--- config.mk ---
export PLATFORM = ihp-sg13g2
export DESIGN_NAME = symbol_timing_recovery
export DESIGN_NICKNAME = d
export VERILOG_FILES = /design/src/rtl/bpsk_pkg.sv /design/src/rtl/gardner_ted.sv /design/src/rtl/symbol_timing_recovery.sv
export SDC_FILE = /design/constraint.sdc
export NUM_CORES = 1
export LEC_CHECK = 0
export BUFFER_PORTS_ARGS = -buffer_cell sg13g2_buf_1
export CORE_MARGIN = 25
export CORE_UTILIZATION = 30
export CTS_BUF_LIST = sg13g2_buf_2 sg13g2_buf_4 sg13g2_buf_8
export CTS_CLUSTER_SIZE = 8
export DETAILED_ROUTE_END_ITERATION = 7
export GPL_ROUTABILITY_DRIVEN = 0
export SYNTH_ARGS = -nofsm -noshare
export SYNTH_HDL_FRONTEND = slang
export SYNTH_SLANG_ARGS = --single-unit
--- constraint.sdc ---
create_clock -name clk -period 9 [get_ports clk]
set_input_delay 0.45 -clock clk [delete_from_list [all_inputs] [get_ports clk]]
set_output_delay 0.45 -clock clk [all_outputs]
set_load 0.05 [all_outputs]
--- src/rtl/bpsk_pkg.sv ---
// BPSK receive-chain shared definitions.
// Sample format and saturating accumulator add.
package bpsk_pkg;

   localparam int SYMBOL_WIDTH = 16;
   localparam int SYMBOL_FRAC  = 14;

   typedef logic signed [SYMBOL_WIDTH-1:0] sample_t;

   // Add two sign-extended values and clamp to a w-bit signed range.
   function automatic logic signed [63:0] sat_add(
      input logic signed [63:0] a,
      input logic signed [63:0] b,
      input int                 w
   );
      logic signed [63:0] s;
      logic signed [63:0] hi;
      logic signed [63:0] lo;
      s  = a + b;
      hi = (64'sd1 <<< (w - 1)) - 64'sd1;
      lo = -(64'sd1 <<< (w - 1));
      if (s > hi) begin
         sat_add = hi;
      end else if (s < lo) begin
         sat_add = lo;
      end else begin
         sat_add = s;
      end
   endfunction

endpackage

--- src/rtl/gardner_ted.sv ---
// Gardner timing error detector.
// e = (mid * (prev_on - on)) >>> F, truncated to W+2 bits.
module gardner_ted
   import bpsk_pkg::*;
#(
   parameter int W = SYMBOL_WIDTH,
   parameter int F = SYMBOL_FRAC
) (
   input  logic                clk,
   input  logic                rst,
   input  logic                i_en,
   input  logic                i_mid_stb,
   input  logic                i_on_stb,
   input  logic signed [W-1:0] i_sample,
   output logic                o_valid,
   output logic signed [W+1:0] o_err
);

   localparam int PW = 2 * W + 1;

   logic signed [W-1:0]  r_mid;
   logic signed [W-1:0]  r_prev_on;
   logic signed [PW-1:0] r_prod;
   logic                 r_valid;

   logic signed [W:0]    w_diff;
   logic signed [PW-1:0] w_prod;
   logic                 w_unused_prod;

   assign w_diff = {r_prev_on[W-1], r_prev_on}
                 - {i_sample[W-1], i_sample};

   assign w_prod = $signed({{(W + 1){r_mid[W-1]}}, r_mid})
                 * $signed({{W{w_diff[W]}}, w_diff});

   // Bit slice of the full product is the truncated arithmetic shift.
   assign o_err         = r_prod[F+W+1:F];
   assign w_unused_prod = ^{r_prod[PW-1:F+W+2], r_prod[F-1:0]};
   assign o_valid       = r_valid;

   always_ff @(posedge clk) begin
      if (rst) begin
         r_mid     <= '0;
         r_prev_on <= '0;
         r_prod    <= '0;
         r_valid   <= 1'b0;
      end else if (i_en) begin
         r_valid <= i_on_stb;
         if (i_mid_stb) begin
            r_mid <= i_sample;
         end
         if (i_on_stb) begin
            r_prod    <= w_prod;
            r_prev_on <= i_sample;
         end
      end
   end

endmodule

--- src/rtl/symbol_timing_recovery.sv ---
// Symbol timing recovery with Gardner TED and BPSK hard slicer.
// Period is nudged by one sample for one symbol per window.
module symbol_timing_recovery
   import bpsk_pkg::*;
#(
   parameter int SYMBOL_WIDTH = bpsk_pkg::SYMBOL_WIDTH,
   parameter int SYMBOL_FRAC  = bpsk_pkg::SYMBOL_FRAC,
   parameter int SPS          = 8,
   parameter int ACC_LEN      = 16,
   parameter int THRESH       = 32768,
   parameter int ACC_WIDTH    = 32,
   parameter int LOCK_WINDOWS = 4
) (
   input  logic                         clk,
   input  logic                         rst,
   input  logic                         en,
   input  logic                         new_sample,
   input  logic signed [SYMBOL_WIDTH-1:0] in_sample,
   output logic                         sym_valid,
   output logic signed [SYMBOL_WIDTH-1:0] sym_out,
   output logic                         bit_out,
   output logic signed [SYMBOL_WIDTH+1:0] timing_err,
   output logic                         locked
);

   localparam int CW  = $clog2(SPS + 2);
   localparam int SCW = $clog2(ACC_LEN + 1);
   localparam int LCW = $clog2(LOCK_WINDOWS + 1);
   localparam int EW  = SYMBOL_WIDTH + 2;

   localparam logic [CW-1:0] P_NOM   = CW'(SPS);
   localparam logic [CW-1:0] P_RET   = CW'(SPS + 1);
   localparam logic [CW-1:0] P_ADV   = CW'(SPS - 1);
   localparam logic [CW-1:0] MID_IDX = CW'(SPS / 2 - 1);

   localparam logic signed [ACC_WIDTH-1:0] THR_P = ACC_WIDTH'(THRESH);
   localparam logic signed [ACC_WIDTH-1:0] THR_N = -THR_P;

   logic [CW-1:0]                  r_cnt;
   logic [CW-1:0]                  r_period;
   logic signed [ACC_WIDTH-1:0]    r_acc;
   logic [SCW-1:0]                 r_nsym;
   logic [LCW-1:0]                 r_lock_cnt;
   logic                           r_locked;
   logic                           r_sym_valid;
   logic signed [SYMBOL_WIDTH-1:0] r_sym;
   logic                           r_bit;

   logic                           w_take;
   logic                           w_wrap;
   logic                           w_on;
   logic                           w_mid;
   logic                           w_ted_valid;
   logic signed [EW-1:0]           w_err;
   logic signed [63:0]             w_sum;
   logic signed [ACC_WIDTH-1:0]    w_acc_next;
   logic                           w_unused_sum;
   logic                           w_win_end;
   logic [LCW-1:0]                 w_lock_inc;

   assign w_take = en && new_sample;
   assign w_wrap = (r_cnt == r_period - CW'(1));
   assign w_on   = w_take && w_wrap;
   assign w_mid  = w_take && (r_cnt == MID_IDX);

   gardner_ted #(
      .W (SYMBOL_WIDTH),
      .F (SYMBOL_FRAC)
   ) u_ted (
      .clk       (clk),
      .rst       (rst),
      .i_en      (en),
      .i_mid_stb (w_mid),
      .i_on_stb  (w_on),
      .i_sample  (in_sample),
      .o_valid   (w_ted_valid),
      .o_err     (w_err)
   );

   assign w_sum = sat_add(
      {{(64 - ACC_WIDTH){r_acc[ACC_WIDTH-1]}}, r_acc},
      {{(64 - EW){w_err[EW-1]}}, w_err},
      ACC_WIDTH);
   assign w_acc_next   = w_sum[ACC_WIDTH-1:0];
   assign w_unused_sum = ^w_sum[63:ACC_WIDTH];

   assign w_win_end  = (r_nsym == SCW'(ACC_LEN - 1));
   assign w_lock_inc = (r_lock_cnt == LCW'(LOCK_WINDOWS))
                     ? r_lock_cnt : r_lock_cnt + LCW'(1);

   always_ff @(posedge clk) begin
      if (rst) begin
         r_cnt       <= '0;
         r_period    <= P_NOM;
         r_acc       <= '0;
         r_nsym      <= '0;
         r_lock_cnt  <= '0;
         r_locked    <= 1'b0;
         r_sym_valid <= 1'b0;
         r_sym       <= '0;
         r_bit       <= 1'b0;
      end else if (en) begin
         r_sym_valid <= w_on;
         if (w_on) begin
            r_sym <= in_sample;
            r_bit <= ~in_sample[SYMBOL_WIDTH-1];
         end
         // An adjusted period lasts one symbol, then reverts.
         if (new_sample) begin
            if (w_wrap) begin
               r_cnt    <= '0;
               r_period <= P_NOM;
            end else begin
               r_cnt <= r_cnt + CW'(1);
            end
         end
         if (w_ted_valid) begin
            if (w_win_end) begin
               r_acc  <= '0;
               r_nsym <= '0;
               if (w_acc_next > THR_P) begin
                  r_period   <= P_RET;
                  r_lock_cnt <= '0;
                  r_locked   <= 1'b0;
               end else if (w_acc_next < THR_N) begin
                  r_period   <= P_ADV;
                  r_lock_cnt <= '0;
                  r_locked   <= 1'b0;
               end else begin
                  r_period   <= P_NOM;
                  r_lock_cnt <= w_lock_inc;
                  r_locked   <= (w_lock_inc == LCW'(LOCK_WINDOWS));
               end
            end else begin
               r_acc  <= w_acc_next;
               r_nsym <= r_nsym + SCW'(1);
            end
         end
      end
   end

   assign sym_valid  = r_sym_valid;
   assign sym_out    = r_sym;
   assign bit_out    = r_bit;
   assign timing_err = w_err;
   assign locked     = r_locked;

endmodule

# Word-level counts from Yosys, hierarchy flattened
# Index checks and enable logic that the tools add are counted.
[word_totals]
word_cells = 52
register_bits = 115
[op_classes]
n_mux = 16
n_lt_le_gt_ge = 4
eq_ne = 5
bitwise_logic = 1
multipliers = 1
add_sub_neg = 6
reduce_logical = 8
[op_table]
columns = ["op", "n"]
rows = [
  ["$mux 32", 3],
  ["$add 32x18->33", 1],
  ["$gt 33x32->1 const B", 1],
  ["$lt 33x32->1 const B", 1],
  ["$gt 32x17->1 const B", 1],
  ["$lt 32x16->1 const B", 1],
  ["$mul 16x17->32", 1],
  ["$mux 4", 7],
  ["$sub 16x16->17", 1],
  ["$mux 3", 3],
  ["$reduce_and 2->1", 4],
  ["$eq 3x3->1 const B", 2],
  ["$add 5x1->5 const B", 1],
  ["$eq 5x4->1 const B", 1],
  ["$mux 5", 1],
  ["$add 4x1->4 const B", 1],
  ["$eq 4x2->1 const B", 1],
  ["$eq 4x4->1", 1],
  ["$sub 4x1->4 const B", 1],
  ["$add 3x1->3 const B", 1],
  ["$logic_and 1x1->1", 3],
  ["$reduce_and 3->1", 1],
  ["$mux 1", 2],
  ["$not 1->1", 1],
]

# Logic depth before layout (Yosys ltp)
# Gate-level depths: netlist of the first run.
[depth]
depth_word = 9
depth_mapped = 50
ltp_nobuf = 35

# By module
# Synthesis of the first run repeated with hierarchy kept, for this count alone.
[unflattened]
cells_unflattened = 4117
hier_area_um2 = 45273.0
[by_module_without_submodules]
columns = ["module", "seq_area_each_um2", "area_per_inst_um2", "cells_each", "n_inst"]
rows = [
  ["gardner_ted", 2498.4, 34167.9, 3241, 1],
  ["symbol_timing_recovery", 3282.2, 11105.0, 876, 1],
]

# Least setup slack after synthesis of the first run
# No wires, ideal clock.
[synth_path]
path_type = "in2reg"
startpoint = "in in_sample[0]"
endpoint = "reg u_ted.r_prod[29]"
arrival_time_ns = 5.364
path_stages = 48
path_buffers = 13
required_ns = 8.876
setup_time_ns = 0.124
slack_ns = 3.512
cell_sequence = "buf_8 > nor2b_2 > buf_8 > a221oi_1 > buf_8 > nor2_2 > buf_8 > o21ai_1 > buf_4 > nand3_1 > buf_4 > a21o_1 > buf_4 > buf_16 > o21ai_1 > nand4_1 > nand3b_1 > buf_4 > [... 12 more ...] > a22oi_1 > a21oi_1 > nor3_2 > o21ai_1 > buf_4 > a221oi_1 > a21oi_1 > o21ai_1 > and2_1 > o21ai_1 > buf_4 > a21o_1 > a21oi_2 > a21o_1 > a22oi_1 > or3_1 > a21o_1 > a21oi_2"
[synth_via]
elab_chain_cells = 2
[synth_rtl]
columns = ["element", "line", "source"]
rows = [
  ["from (decl)", "symbol_timing_recovery.sv:18", "input logic signed [SYMBOL_WIDTH-1:0] in_sample,"],
  ["$sub 16x16->17", "gardner_ted.sv:31", "- {i_sample[W-1], i_sample};"],
  ["$mul 16x17->32", "gardner_ted.sv:34", "* $signed({{W{w_diff[W]}}, w_diff});"],
  ["to (signal assigned)", "gardner_ted.sv:53", "r_prod <= w_prod;"],
  ["to (decl)", "gardner_ted.sv:23", "logic signed [PW-1:0] r_prod;"],
]
# No other way between the ends.
# A chain may end at the register's enable or synchronous reset.

# Final worst setup path of the first run
[layout_path]
startpoint = "reg u_ted.r_prev_on[3]"
endpoint = "reg u_ted.r_prod[31]"
[layout_via]
elab_chain_cells = 2
[layout_rtl]
columns = ["element", "line", "source"]
rows = [
  ["from (decl)", "gardner_ted.sv:22", "logic signed [W-1:0] r_prev_on;"],
  ["from (signal assigned)", "gardner_ted.sv:54", "r_prev_on <= i_sample;"],
  ["$sub 16x16->17", "gardner_ted.sv:31", ""],
  ["$mul 16x17->32", "gardner_ted.sv:34", ""],
]
# No other way between the ends.

==> impl_results.md, run 1 <==
- Vias per inst: around 6.4
- Slowest CP cell: a221oi_1
- R2R Path End: u_ted.r_prod[31]
- Grt ovf: 0
- Minimum clock period: a little under 7 ns
- Via count: roughly 24k
- Final Setup Violations: 0
- Lkg Pwr: around 6200 nW
- Total Routing Usage GR: ~6.6%
- Endpoints failing hold: 0
- Worst reg-to-reg path cell count: 40
- Status: complete, but fails checks
- R2r setup slk: 2.13 ns
- Final Max Tran Viols: 0
- Max_cap viols: 0
- Delay-heaviest family, CP: compound AO/OA/AOI/OAI gates
- Area delta synth->final: -3.11%
- Critical path's largest stage delay: just over 0.3 ns
- Post-cts resize count: 0
- Multi-input logic area: approximately 32000 um2
- Core Region: roughly 140000 um2
- Routed Antenna Nets: 0
- Initial antenna violation count: 0
- Path type of the worst min-delay path: register to register
- Chip height: between 400 and 500 um
- Relative slew slack: a little under three quarters
- Cts hold-fix bufs: 0
- Vias in the first global route: roughly 23k
- Register area share after synthesis: between 10% and 20%
- Die area: between 150000 and 200000 um2
- Clock Tree Root: buf_8
- CP Class: register to register
- Clock latency on the worst-skew pair: about 0.25 ns
- Post-route insts no fill: around 3.8k
- Share of the synthesized area in the top cell type: 14.1%
- Synth area leader: xnor2_1
- Post-layout util: 29.5%
- Main area contributors after synthesis: xnor2_1, dfrbpq_1, nand2_1
- Pwr dens: approximately 24 nW/um2
- I/O pin total: 57
- CTS Sinks: ~100
- Largest net degree at the start of global routing: 17
- DP HPWL: between 70000 and 80000 um
- Reg-to-Reg Start: u_ted.r_prev_on[3]
- Num CTS Buffers: 17
- Inst Count DP: around 3.8k
- CP startpoint: u_ted.r_prev_on[3]
- Final wirelength: roughly 95000 um
- 1st-iter DRT viols: between 1k and 1.5k
- Ant diodes: 0
- Worst Path Required: just over 9 ns
- Crit path to: u_ted.r_prod[31]
- TritonRoute pass-1 iters: 5
- Fmax: about 150 MHz
- Synthesis warning total: 1
- Max-fanout violation count: 1
- Violated checks: fanout limit
- Share of layout cells above drive strength 1: 1.37%
- Hold_ws: around 0.29 ns
- Mapped Cells: between 3k and 4k
- Main synth FF type: dfrbpq_1
- Crit path DAT: 7.00 ns
- CP Capture Type: register
- Initial Util: just over 30%
- Worst-margin pin slew: 0.705 ns
- Startpoint Class: register
- Layout fillers: 9755
- CTS tree: done
- RSZ-0062 raised after global routing: false
- Clk_skew: a little under 0.007 ns
- Wirelength per Cell: about 25 um
- CTS Buffer Depth: 2
- Period utilization: about three quarters
- Mapped Area: approximately 42000 um2
- Max VDD drop: about 700 uV
- Tap Cells: 0
- Setup TNS: 0 ns
- FF/Latch Area: around 4900 um2
- H-tree depth: 4
- Most used cell, CP: o21ai_1
- Core Rows: just under 100
- DRC: 0
- Clock slew at reported path FFs: about 0.040 ns
- First-pass GRT wire length: 147000 um
- Synth cell types: 41
- NumNets Final: 3797
- Buf+Inv Stages, Crit Path: 5
- Stages on worst setup path: 40
- Synthesis-stage register bit count: about 100
- Crit-path max FO: 8
- DIE WIDTH: roughly 430 um
- Syn_area_per_cell: 10.9 um2
- Total power: between 0.9 and 1 mW
- Port Buffers: 56
- Post-CTS Setup Inserts: 0
-- Yosys cell counts, types with 90 or more instances --
cell type  instances
a21o_1            93
a21oi_1          301
a22oi_1           90
and2_1            97
buf_1            329
buf_2            104
dfrbpq_1         101
inv_1            106
nand2_1          508
nand2b_1         100
nand3_1          129
nor2_1           367
o21ai_1          380
xnor2_1          411
xor2_1           167
-- worst min path at each step --
stage              start         to  slack, ns  depth (start not counted)
4_1_cts        r_nsym[4]  r_nsym[4]       0.30                          2
3_5_place_dp   r_nsym[4]  r_nsym[4]       0.28                          2
3_3_place_gp   r_nsym[4]  r_nsym[4]       0.26                          2
2_1_floorplan  r_nsym[4]  r_nsym[4]       0.25                          2
6_report       r_nsym[4]  r_nsym[4]       0.29                          2
5_1_grt        r_nsym[4]  r_nsym[4]       0.32                          2
-- placed cells by master, fill, tap and decap left out, types with 2 or more instances in the layout --
cell type	count
nand4_1	68
a21oi_2	9
a221oi_1	47
tiehi	101
nor2_1	367
nor4_2	2
buf_1	279
and3_1	25
inv_1	117
and4_1	11
nand2_2	4
and2_1	97
dfrbpq_1	101
or4_1	20
and3_2	6
xor2_1	167
o21ai_1	380
nand2b_1	100
nand2_1	508
nor3_1	62
nor3_2	2
or3_1	35
xnor2_1	411
nor2b_1	79
a21o_1	93
nor4_1	31
nand3_1	129
a22oi_1	90
buf_8	17
a21oi_1	301
or2_1	57
nand3b_1	24
mux2_1	34
nor2_2	8
-- metrics by stage --
| step | setup slack (ns) | cell area, um2 |
|---|---|---|
| after detailed placement | 2.04 | 40500 |
| after global placement | 2.15 | 40500 |
| after CTS | 2.21 | 40900 |
| after global routing | 1.58 | 40900 |
| after floorplan | 3.51 | 43000 |
| final | 2.13 | 40900 |
-- worst register-to-register path, delay by kind of cell, from the launching register on --
kind	cells	stage delay, ns
flops	1	0.26
simple gates	8	1.22
xor+xnor	7	1.36
buf+inv	5	0.91
compound gates	20	2.99
-- final cells by class --
| class | instances | area share [%] |
|---|---|---|
| inverter | 107 | 1.43 |
| tie | 101 | 1.79 |
| clock inverter | 11 | 0.146 |
| sequential | 101 | 12.1 |
| multi-input combinational | 3170 | 78.6 |
| clock buffer | 17 | 0.980 |
| timing repair buffer | 279 | 4.95 |
-- registers in the layout, summed over array words and instances (netlist names) --
| signal | count |
|---|---|
| r_acc | 32 |
| u_ted.r_prod | 18 |
| u_ted.r_mid | 16 |
| u_ted.r_prev_on | 16 |
| r_nsym | 5 |
| r_cnt | 4 |
| r_period | 4 |
| r_lock_cnt | 3 |
| bit_out | 1 |
| locked | 1 |
| u_ted.o_valid | 1 |
-- kinds of logic after synthesis --
logic type,Yosys count,share of synthesized area [%]
compound gates,920,21.7
xor+xnor,578,19.9
buf+inv,606,12.1
flops,101,11.7
mux,34,1.46
other cells,1,0.0172
simple gates,1638,33.2
-- report_power, final --
group / switching [mW] / internal [mW]
clock network: 0.137 / 0.142
registers: 0.000585 / 0.606
logic: 0.0780 / 0.0284
total: 0.216 / 0.777
-- routing by layer --
metal,vias to the layer above,GRT usage [%],routed length [um]
Metal5,-,0,12
Metal4,6,0.253,5070
Metal3,706,11.6,45100
Metal2,11100,14.6,44500
Metal1,12600,-,-
Power figures use the tool's default switching activity.
==> run 2: changes to the inputs <==
Settings changed: ABC_AREA set to 1.
Clock period 9 ns to 5.6 ns, I/O delays scaled along.
==> impl_results.md, run 2 <==
- Status: complete, but fails checks
- Violated checks: fanout limit
- HP Start: in_sample[1]
- Register area share after synthesis: 15.2% (+3.5 points)
- Vias in the first global route: 17.9k (-23%)
- Total Routing Usage GR: 6.18% (-0.37 points)
- CTS Sinks: 101 (unchanged)
- Endpoints failing hold: 0 (unchanged)
- Mapped Area: 32600 um2 (-23%)
- Relative slew slack: 78.2% (+6.3 points)
- Synth cell count leaders: nand2_1, nor2_1, inv_1, xor2_1, xnor2_1
- Clk_skew: 0.0201 ns (+0.0131 ns)
- Num CTS Buffers: 17 (unchanged)
- Final Setup Violations: 0 (unchanged)
- Main area contributors after synthesis: dfrbpq_1, nand2_1, xor2_1
- Grt ovf: 0 (unchanged)
- Worst-margin pin slew: 0.546 ns (-0.159 ns)
- Vias per inst: 5.58 (-13%)
- First-pass GRT wire length: 108000 um (-27%)
- Synth area leader: dfrbpq_1
- Initial Util: 30.5% (+0.031 points)
- Metal2 wire length: 34400 um (-23%)
- Routed Antenna Nets: 0 (unchanged)
- CP Capture Type: register
- H-tree depth: 4 (unchanged)
- Number of flip-flops in the largest register: 32 (unchanged)
- Cell with the most instances after synthesis: nand2_1
- Routed length on Metal3: 31600 um (-30%)
- Lkg Pwr: 4640 nW (-25%)
- DP HPWL: 58500 um (-26%)
- Regs by FF count: r_acc x32, u_ted.r_prod x18
- I/O pin total: 57 (unchanged)
- Reg-to-Reg Start: u_ted.r_prev_on[0]
- Chip height: 380 um (-11%)
- Most frequent cells in the layout: nand2_1, nor2_1, inv_1
- Period utilization: 90.2% (+14 points)
- Initial antenna violation count: 1 (+1)
- Max VDD drop: 2110 uV (+210%)
- TritonRoute pass-1 iters: 5 (unchanged)
- Share of the synthesized area in the top cell type: 15.2% (+1.1 points)
- Tap Cells: 0 (unchanged)
- Synthesis-stage register bit count: 101 (unchanged)
- Path type of the worst min-delay path: input port to register
- Setup TNS: 0 ns (unchanged)
- CP startpoint: u_ted.r_prev_on[0]
- Ant diodes: 0 (unchanged)
- Crit-path max FO: 7 (-1)
- DRC: 0 (unchanged)
- Buf+Inv Stages, Crit Path: 3 (-2)
- Largest net degree at the start of global routing: 17 (unchanged)
- Setup WS post-layout: 0.547 ns (-1.58 ns)
- Mapped Cells: 3074 (-21%)
- Layout fillers: 7482 (-23%)
- Port Buffers: 56 (unchanged)
- Max_cap viols: 0 (unchanged)
- CTS Buffer Depth: 2 (unchanged)
- Post-place setup slack: 0.422 ns (-1.62 ns)
- Post-cts resize count: 0 (unchanged)
- Delay-heaviest family, CP: simple AND/OR/NAND/NOR gates
- Fmax: 198 MHz (+36%)
- Post-CTS Setup Inserts: 0 (unchanged)
- Clock latency on the worst-skew pair: 0.26 ns (about the same)
- Total power: 1.55 mW (+55%)
- CTS tree: done
- Critical path's largest stage delay: 0.22 ns (-0.09 ns)
- Clock Tree Root: buf_8
- Via count: 18.0k (-26%)
- 1st-iter DRT viols: 844 (-38%)
- Clock slew at reported path FFs: 0.04 ns (about the same)
- Most flops, register: r_acc
- Pwr dens: 45.9 nW/um2 (+88%)
- Share of layout cells above drive strength 1: 4.61% (+3.2 points)
- Core Rows: 86 (-12%)
- Max-fanout violation count: 1 (unchanged)
- Area delta synth->final: 3.38%
- Core Region: 107000 um2 (-23%)
- DR WL Metal4: 2110 um (-58%)
- Synth cell types: 32 (-22%)
- Most used cell, CP: nand2_2
- NumNets Final: 3242 (-15%)
- Minimum clock period: 5.05 ns (-1.82 ns)
- Post-layout util: 31.5% (+2.0 points)
- Cts hold-fix bufs: 0 (unchanged)
- Crit path DAT: 5.17 ns (-1.83 ns)
- Syn_area_per_cell: 10.6 um2 (-2.7%)
- Slowest CP cell: dfrbpq_1
- Die area: 144000 um2 (-20%)
- Startpoint Class: register
- Final wirelength: 68200 um (-28%)
- Wirelength per Cell: 21.1 um (-16%)
- DIE WIDTH: 380 um (-11%)
- Synthesis warning total: 1 (unchanged)
- Commonest non-fill, non-tap cell in the layout: nand2_1
- CP Class: register to register
- Main synth FF type: dfrbpq_1
- Final Max Tran Viols: 0 (unchanged)
- Worst Path Required: 5.72 ns (-3.41 ns)
- RSZ-0062 raised after global routing: false
run 2: changes by cell type after synthesis, sizes merged, moves of 58 or more:
cell / change
a21oi: -108
o21ai: -254
nand4: -61
xnor2: -161
buf: -367
a22oi: -58
nand2: +188
inv: +212
xor2: +106
nand3: +64
run 2: path summary, 6_finish.rpt:
| check | end | slack [ns] | cells past startpoint |
|---|---|---|---|
| worst max-delay path | u_ted.r_prod[31] | 0.55 | 48 |
| worst min-delay path | u_ted.r_prev_on[1] | 0.23 | 3 |
| worst max register to register | u_ted.r_prod[31] | 0.55 | 48 |
| worst min register to register | r_nsym[4] | 0.30 | 2 |
run 2: stage by stage:
step / hold WS, ns / instances / cell area (um2)
3_5_place_dp: 0.287 / 3203 / 33200
6_report: 0.232 / 3231 / 33700
3_3_place_gp: 0.286 / 3203 / 33200
5_1_grt: 0.196 / 3231 / 33700
4_1_cts: 0.187 / 3231 / 33700
2_1_floorplan: 0.267 / 3174 / 33300
run 2: cells by family (layout without fill, tap and decap cells):
| family | Yosys count | after routing | synth area share [%] |
|---|---|---|---|
| simple gates | 1558 | 1558 | 38.7 |
| other cells | 1 | 101 | 0.0223 |
| xor+xnor | 523 | 523 | 23.3 |
| compound gates | 440 | 440 | 13.4 |
| buf+inv | 451 | 508 | 9.37 |
| flops | 101 | 101 | 15.2 |
run 2: where the power goes:
| group | internal [mW] | switching, mW | total (mW) |
|---|---|---|---|
| logic | 0.0327 | 0.0893 | 0.122 |
| clock network | 0.228 | 0.217 | 0.449 |
| registers | 0.974 | 0.000795 | 0.975 |
| total | 1.24 | 0.307 | 1.55 |
run 2: area by class of cell:
class	instances	area, um2	area share [%]
clock buffer	17	401	1.19
clock inverter	11	59.9	0.178
inverter	319	1790	5.30
multi-input combinational	2521	24600	73.0
sequential	101	4950	14.7
tie	101	733	2.18
timing repair buffer	161	1180	3.51
run 2: worst min-delay path, cell delays in order:
cell	delay, ns
buf_1	0.08
inv_4	0.03
o21ai_1	0.05
run 2: routing by layer:
| layer | track usage, % | vias up | part of all wire [%] |
|---|---|---|---|
| Metal1 | - | 9847 | - |
| Metal2 | 14.3 | 7893 | 50 |
| Metal3 | 10.7 | 293 | 46 |
| Metal4 | 0.0703 | 5 | 3.1 |
| Metal5 | 0 | - | 0.079 |
==> run 3: changes to the inputs <==
Settings changed: ABC_AREA 1 to unset.
==> impl_results.md, run 3 (synthesis results as in run 1) <==
- CTS Buffer Depth: 2 (unchanged)
- Grt ovf: 0 (unchanged)
- Most frequent cells in the layout: buf_1, nand2_1, xnor2_1
- CTS tree: done
- NumNets Final: 4329 (+34%)
- Max VDD drop: 1660 uV (-21%)
- TritonRoute pass-1 iters: 5 (unchanged)
- Clock Tree Root: buf_8
- Most used cell, CP: o21ai_1
- CP startpoint: u_ted.r_prev_on[2]
- Fmax: 182 MHz (-8.0%)
- DIE WIDTH: 425 um (+12%)
- Final Cell Area: 45400 um2 (+35%)
- I/O pin total: 57 (unchanged)
- Area delta synth->final: 7.48%
- Regs by FF count: r_acc x32, u_ted.r_prod x18
- Worst reg-to-reg path cell count: 41 (-15%)
- Cts hold-fix bufs: 0 (unchanged)
- Num CTS Buffers: 17 (unchanged)
- Vias per inst: 6.06 (+8.6%)
- Path type of the worst min-delay path: input port to register
- Most flops, register: r_acc
- Buf+Inv Stages, Crit Path: 6 (+3)
- Commonest non-fill, non-tap cell in the layout: buf_1
- Slowest CP cell: xor2_1
- Minimum clock period: 5.49 ns (+0.441 ns)
- Clk_skew: 0.0141 ns (-0.00598 ns)
- Initial antenna violation count: 0 (-1)
- Via count: 26.2k (+45%)
- CP Class: register to register
- Lkg Pwr: 5960 nW (+28%)
- Endpoints failing hold: 0 (unchanged)
- CTS Sinks: 101 (unchanged)
- Delay-heaviest family, CP: compound AO/OA/AOI/OAI gates
- Final Setup Violations: 0 (unchanged)
- 1st-iter DRT viols: 1640 (+94%)
- Port Buffers: 56 (unchanged)
- R2R Path End: u_ted.r_prod[29]
- Initial Util: 30.5% (-0.031 points)
- Die area: 181000 um2 (+26%)
- Crit path to: u_ted.r_prod[29]
- DP HPWL: 83700 um (+43%)
- Stages on worst setup path: 41 (-15%)
- First-pass GRT wire length: 155000 um (+43%)
- Violated checks: fanout limit
- Period utilization: 98.1% (+7.9 points)
- Total Routing Usage GR: 6.86% (+0.67 points)
- Share of layout cells above drive strength 1: 4.61% (about the same)
- Total power: 1.64 mW (+5.8%)
- Number of flip-flops in the largest register: 32 (unchanged)
- Tap Cells: 0 (unchanged)
- Max-fanout violation count: 1 (unchanged)
- Metal2 wire length: 47100 um (+37%)
- Crit path DAT: 5.63 ns (+0.46 ns)
- RSZ-0062 raised after global routing: true
- H-tree depth: 4 (unchanged)
- Crit-path max FO: 7 (unchanged)
- DRC: 0 (unchanged)
- Startpoint Class: register
- Ant diodes: 0 (unchanged)
- Relative slew slack: 81.2% (+3.0 points)
- Largest net degree at the start of global routing: 17 (unchanged)
- Final Max Tran Viols: 0 (unchanged)
- Vias in the first global route: 25.0k (+40%)
- Hold_ws: 0.278 ns (+0.0463 ns)
- Chip height: 425 um (+12%)
- R2r setup slk: 0.11 ns (-0.44 ns)
- Max_cap viols: 0 (unchanged)
- Worst Path Required: 5.73 ns (about the same)
- Routed Antenna Nets: 0 (unchanged)
- Pwr dens: 36.1 nW/um2 (-21%)
- Reg-to-Reg Start: u_ted.r_prev_on[2]
- DR WL Metal4: 5500 um (+160%)
- Worst-margin pin slew: 0.472 ns (-0.0748 ns)
- Routed length on Metal3: 46700 um (+48%)
- Final wirelength: 99400 um (+46%)
- Wirelength per Cell: 23.0 um (+9.1%)
- CP Capture Type: register
- Core Region: 139000 um2 (+30%)
- Inst Count DP: 4219 (+32%)
- Core Rows: 98 (+14%)
- Clock latency on the worst-skew pair: 0.26 ns (about the same)
- Clock slew at reported path FFs: 0.05 ns (about the same)
- Status: complete, but fails checks
- Critical path's largest stage delay: 0.29 ns (+0.07 ns)
- Dpl cell area: 44100 um2 (+33%)
- Post-route insts no fill: 4318 (+34%)
## run 3: cell count changes in the layout (fill, tap and decap cells not counted), sizes merged, moves of 35 or more
cell and change:
a21oi +108, a221oi +46, or2 +49, inv -212, xnor2 +161, nand3 -64
buf +650, or3 +35, xor2 -106, nor3 +43, nand2 -188, a22oi +58
o21ai +254, nand4 +61
## run 3: worst min path at each step
| stage | to | slack (ns) | depth (start not counted) | startpoint |
|---|---|---|---|---|
| after floorplan | r_nsym[4] | 0.25 | 2 | r_nsym[4] |
| final | u_ted.r_mid[13] | 0.28 | 3 | in_sample[13] |
| after global placement | r_nsym[4] | 0.26 | 2 | r_nsym[4] |
| after detailed placement | r_nsym[4] | 0.27 | 2 | r_nsym[4] |
| after CTS | r_cnt[1] | 0.26 | 4 | new_sample |
| after global routing | r_cnt[0] | 0.27 | 4 | new_sample |
## run 3: final cells by class
cell class | count | area [um2]
clock buffer | 17 | 401
clock inverter | 11 | 59.9
fill | 9582 | 93300
inverter | 107 | 584
multi-input combinational | 3170 | 32400
sequential | 101 | 4950
tie | 101 | 733
timing repair buffer | 811 | 6290
## run 3: what timing repair did
action,CTS,global route
gates resized for setup,1,60
setup buffers,3,70
pin swaps,3,123
setup endpoints to repair,2,19
endpoints found under the hold margin,0,0
## run 3: report_power, final
| part | switching (mW) | internal (mW) | total [mW] |
|---|---|---|---|
| clock | 0.221 | 0.228 | 0.455 |
| sequential | 0.000940 | 0.975 | 0.975 |
| combinational | 0.135 | 0.0718 | 0.207 |
| total | 0.357 | 1.27 | 1.64 |
## run 3: worst register-to-register path, delay by kind of cell, from the launching register on
kind            cells  stage delay [ns]
xor+xnor            7             1.28
simple gates       10             1.02
flops               1             0.22
mux                 1             0.13
compound gates     17             2.03
buf+inv             6             0.70
## run 3: through the flow
| step | setup TNS [ns] | utilization [%] | setup slack [ns] |
|---|---|---|---|
| 5_1_grt | -1.25 | 32.7 | -0.306 |
| 3_5_place_dp | -0.776 | 31.8 | -0.318 |
| 2_1_floorplan | 0 | - | 0.217 |
| 3_3_place_gp | -0.512 | 31.8 | -0.260 |
| 4_1_cts | 0 | 32.2 | 0.0348 |
| 6_report | 0 | 32.7 | 0.106 |
## run 3: per-layer routing
| layer | share of wire (%) | global-route usage [%] | up-vias |
|---|---|---|---|
| Metal4 | 5.5 | 0.169 | 15 |
| Metal5 | 0.048 | 0 | - |
| Metal2 | 47 | 15.5 | 11700 |
| Metal3 | 47 | 12.0 | 814 |
| Metal1 | - | - | 13700 |
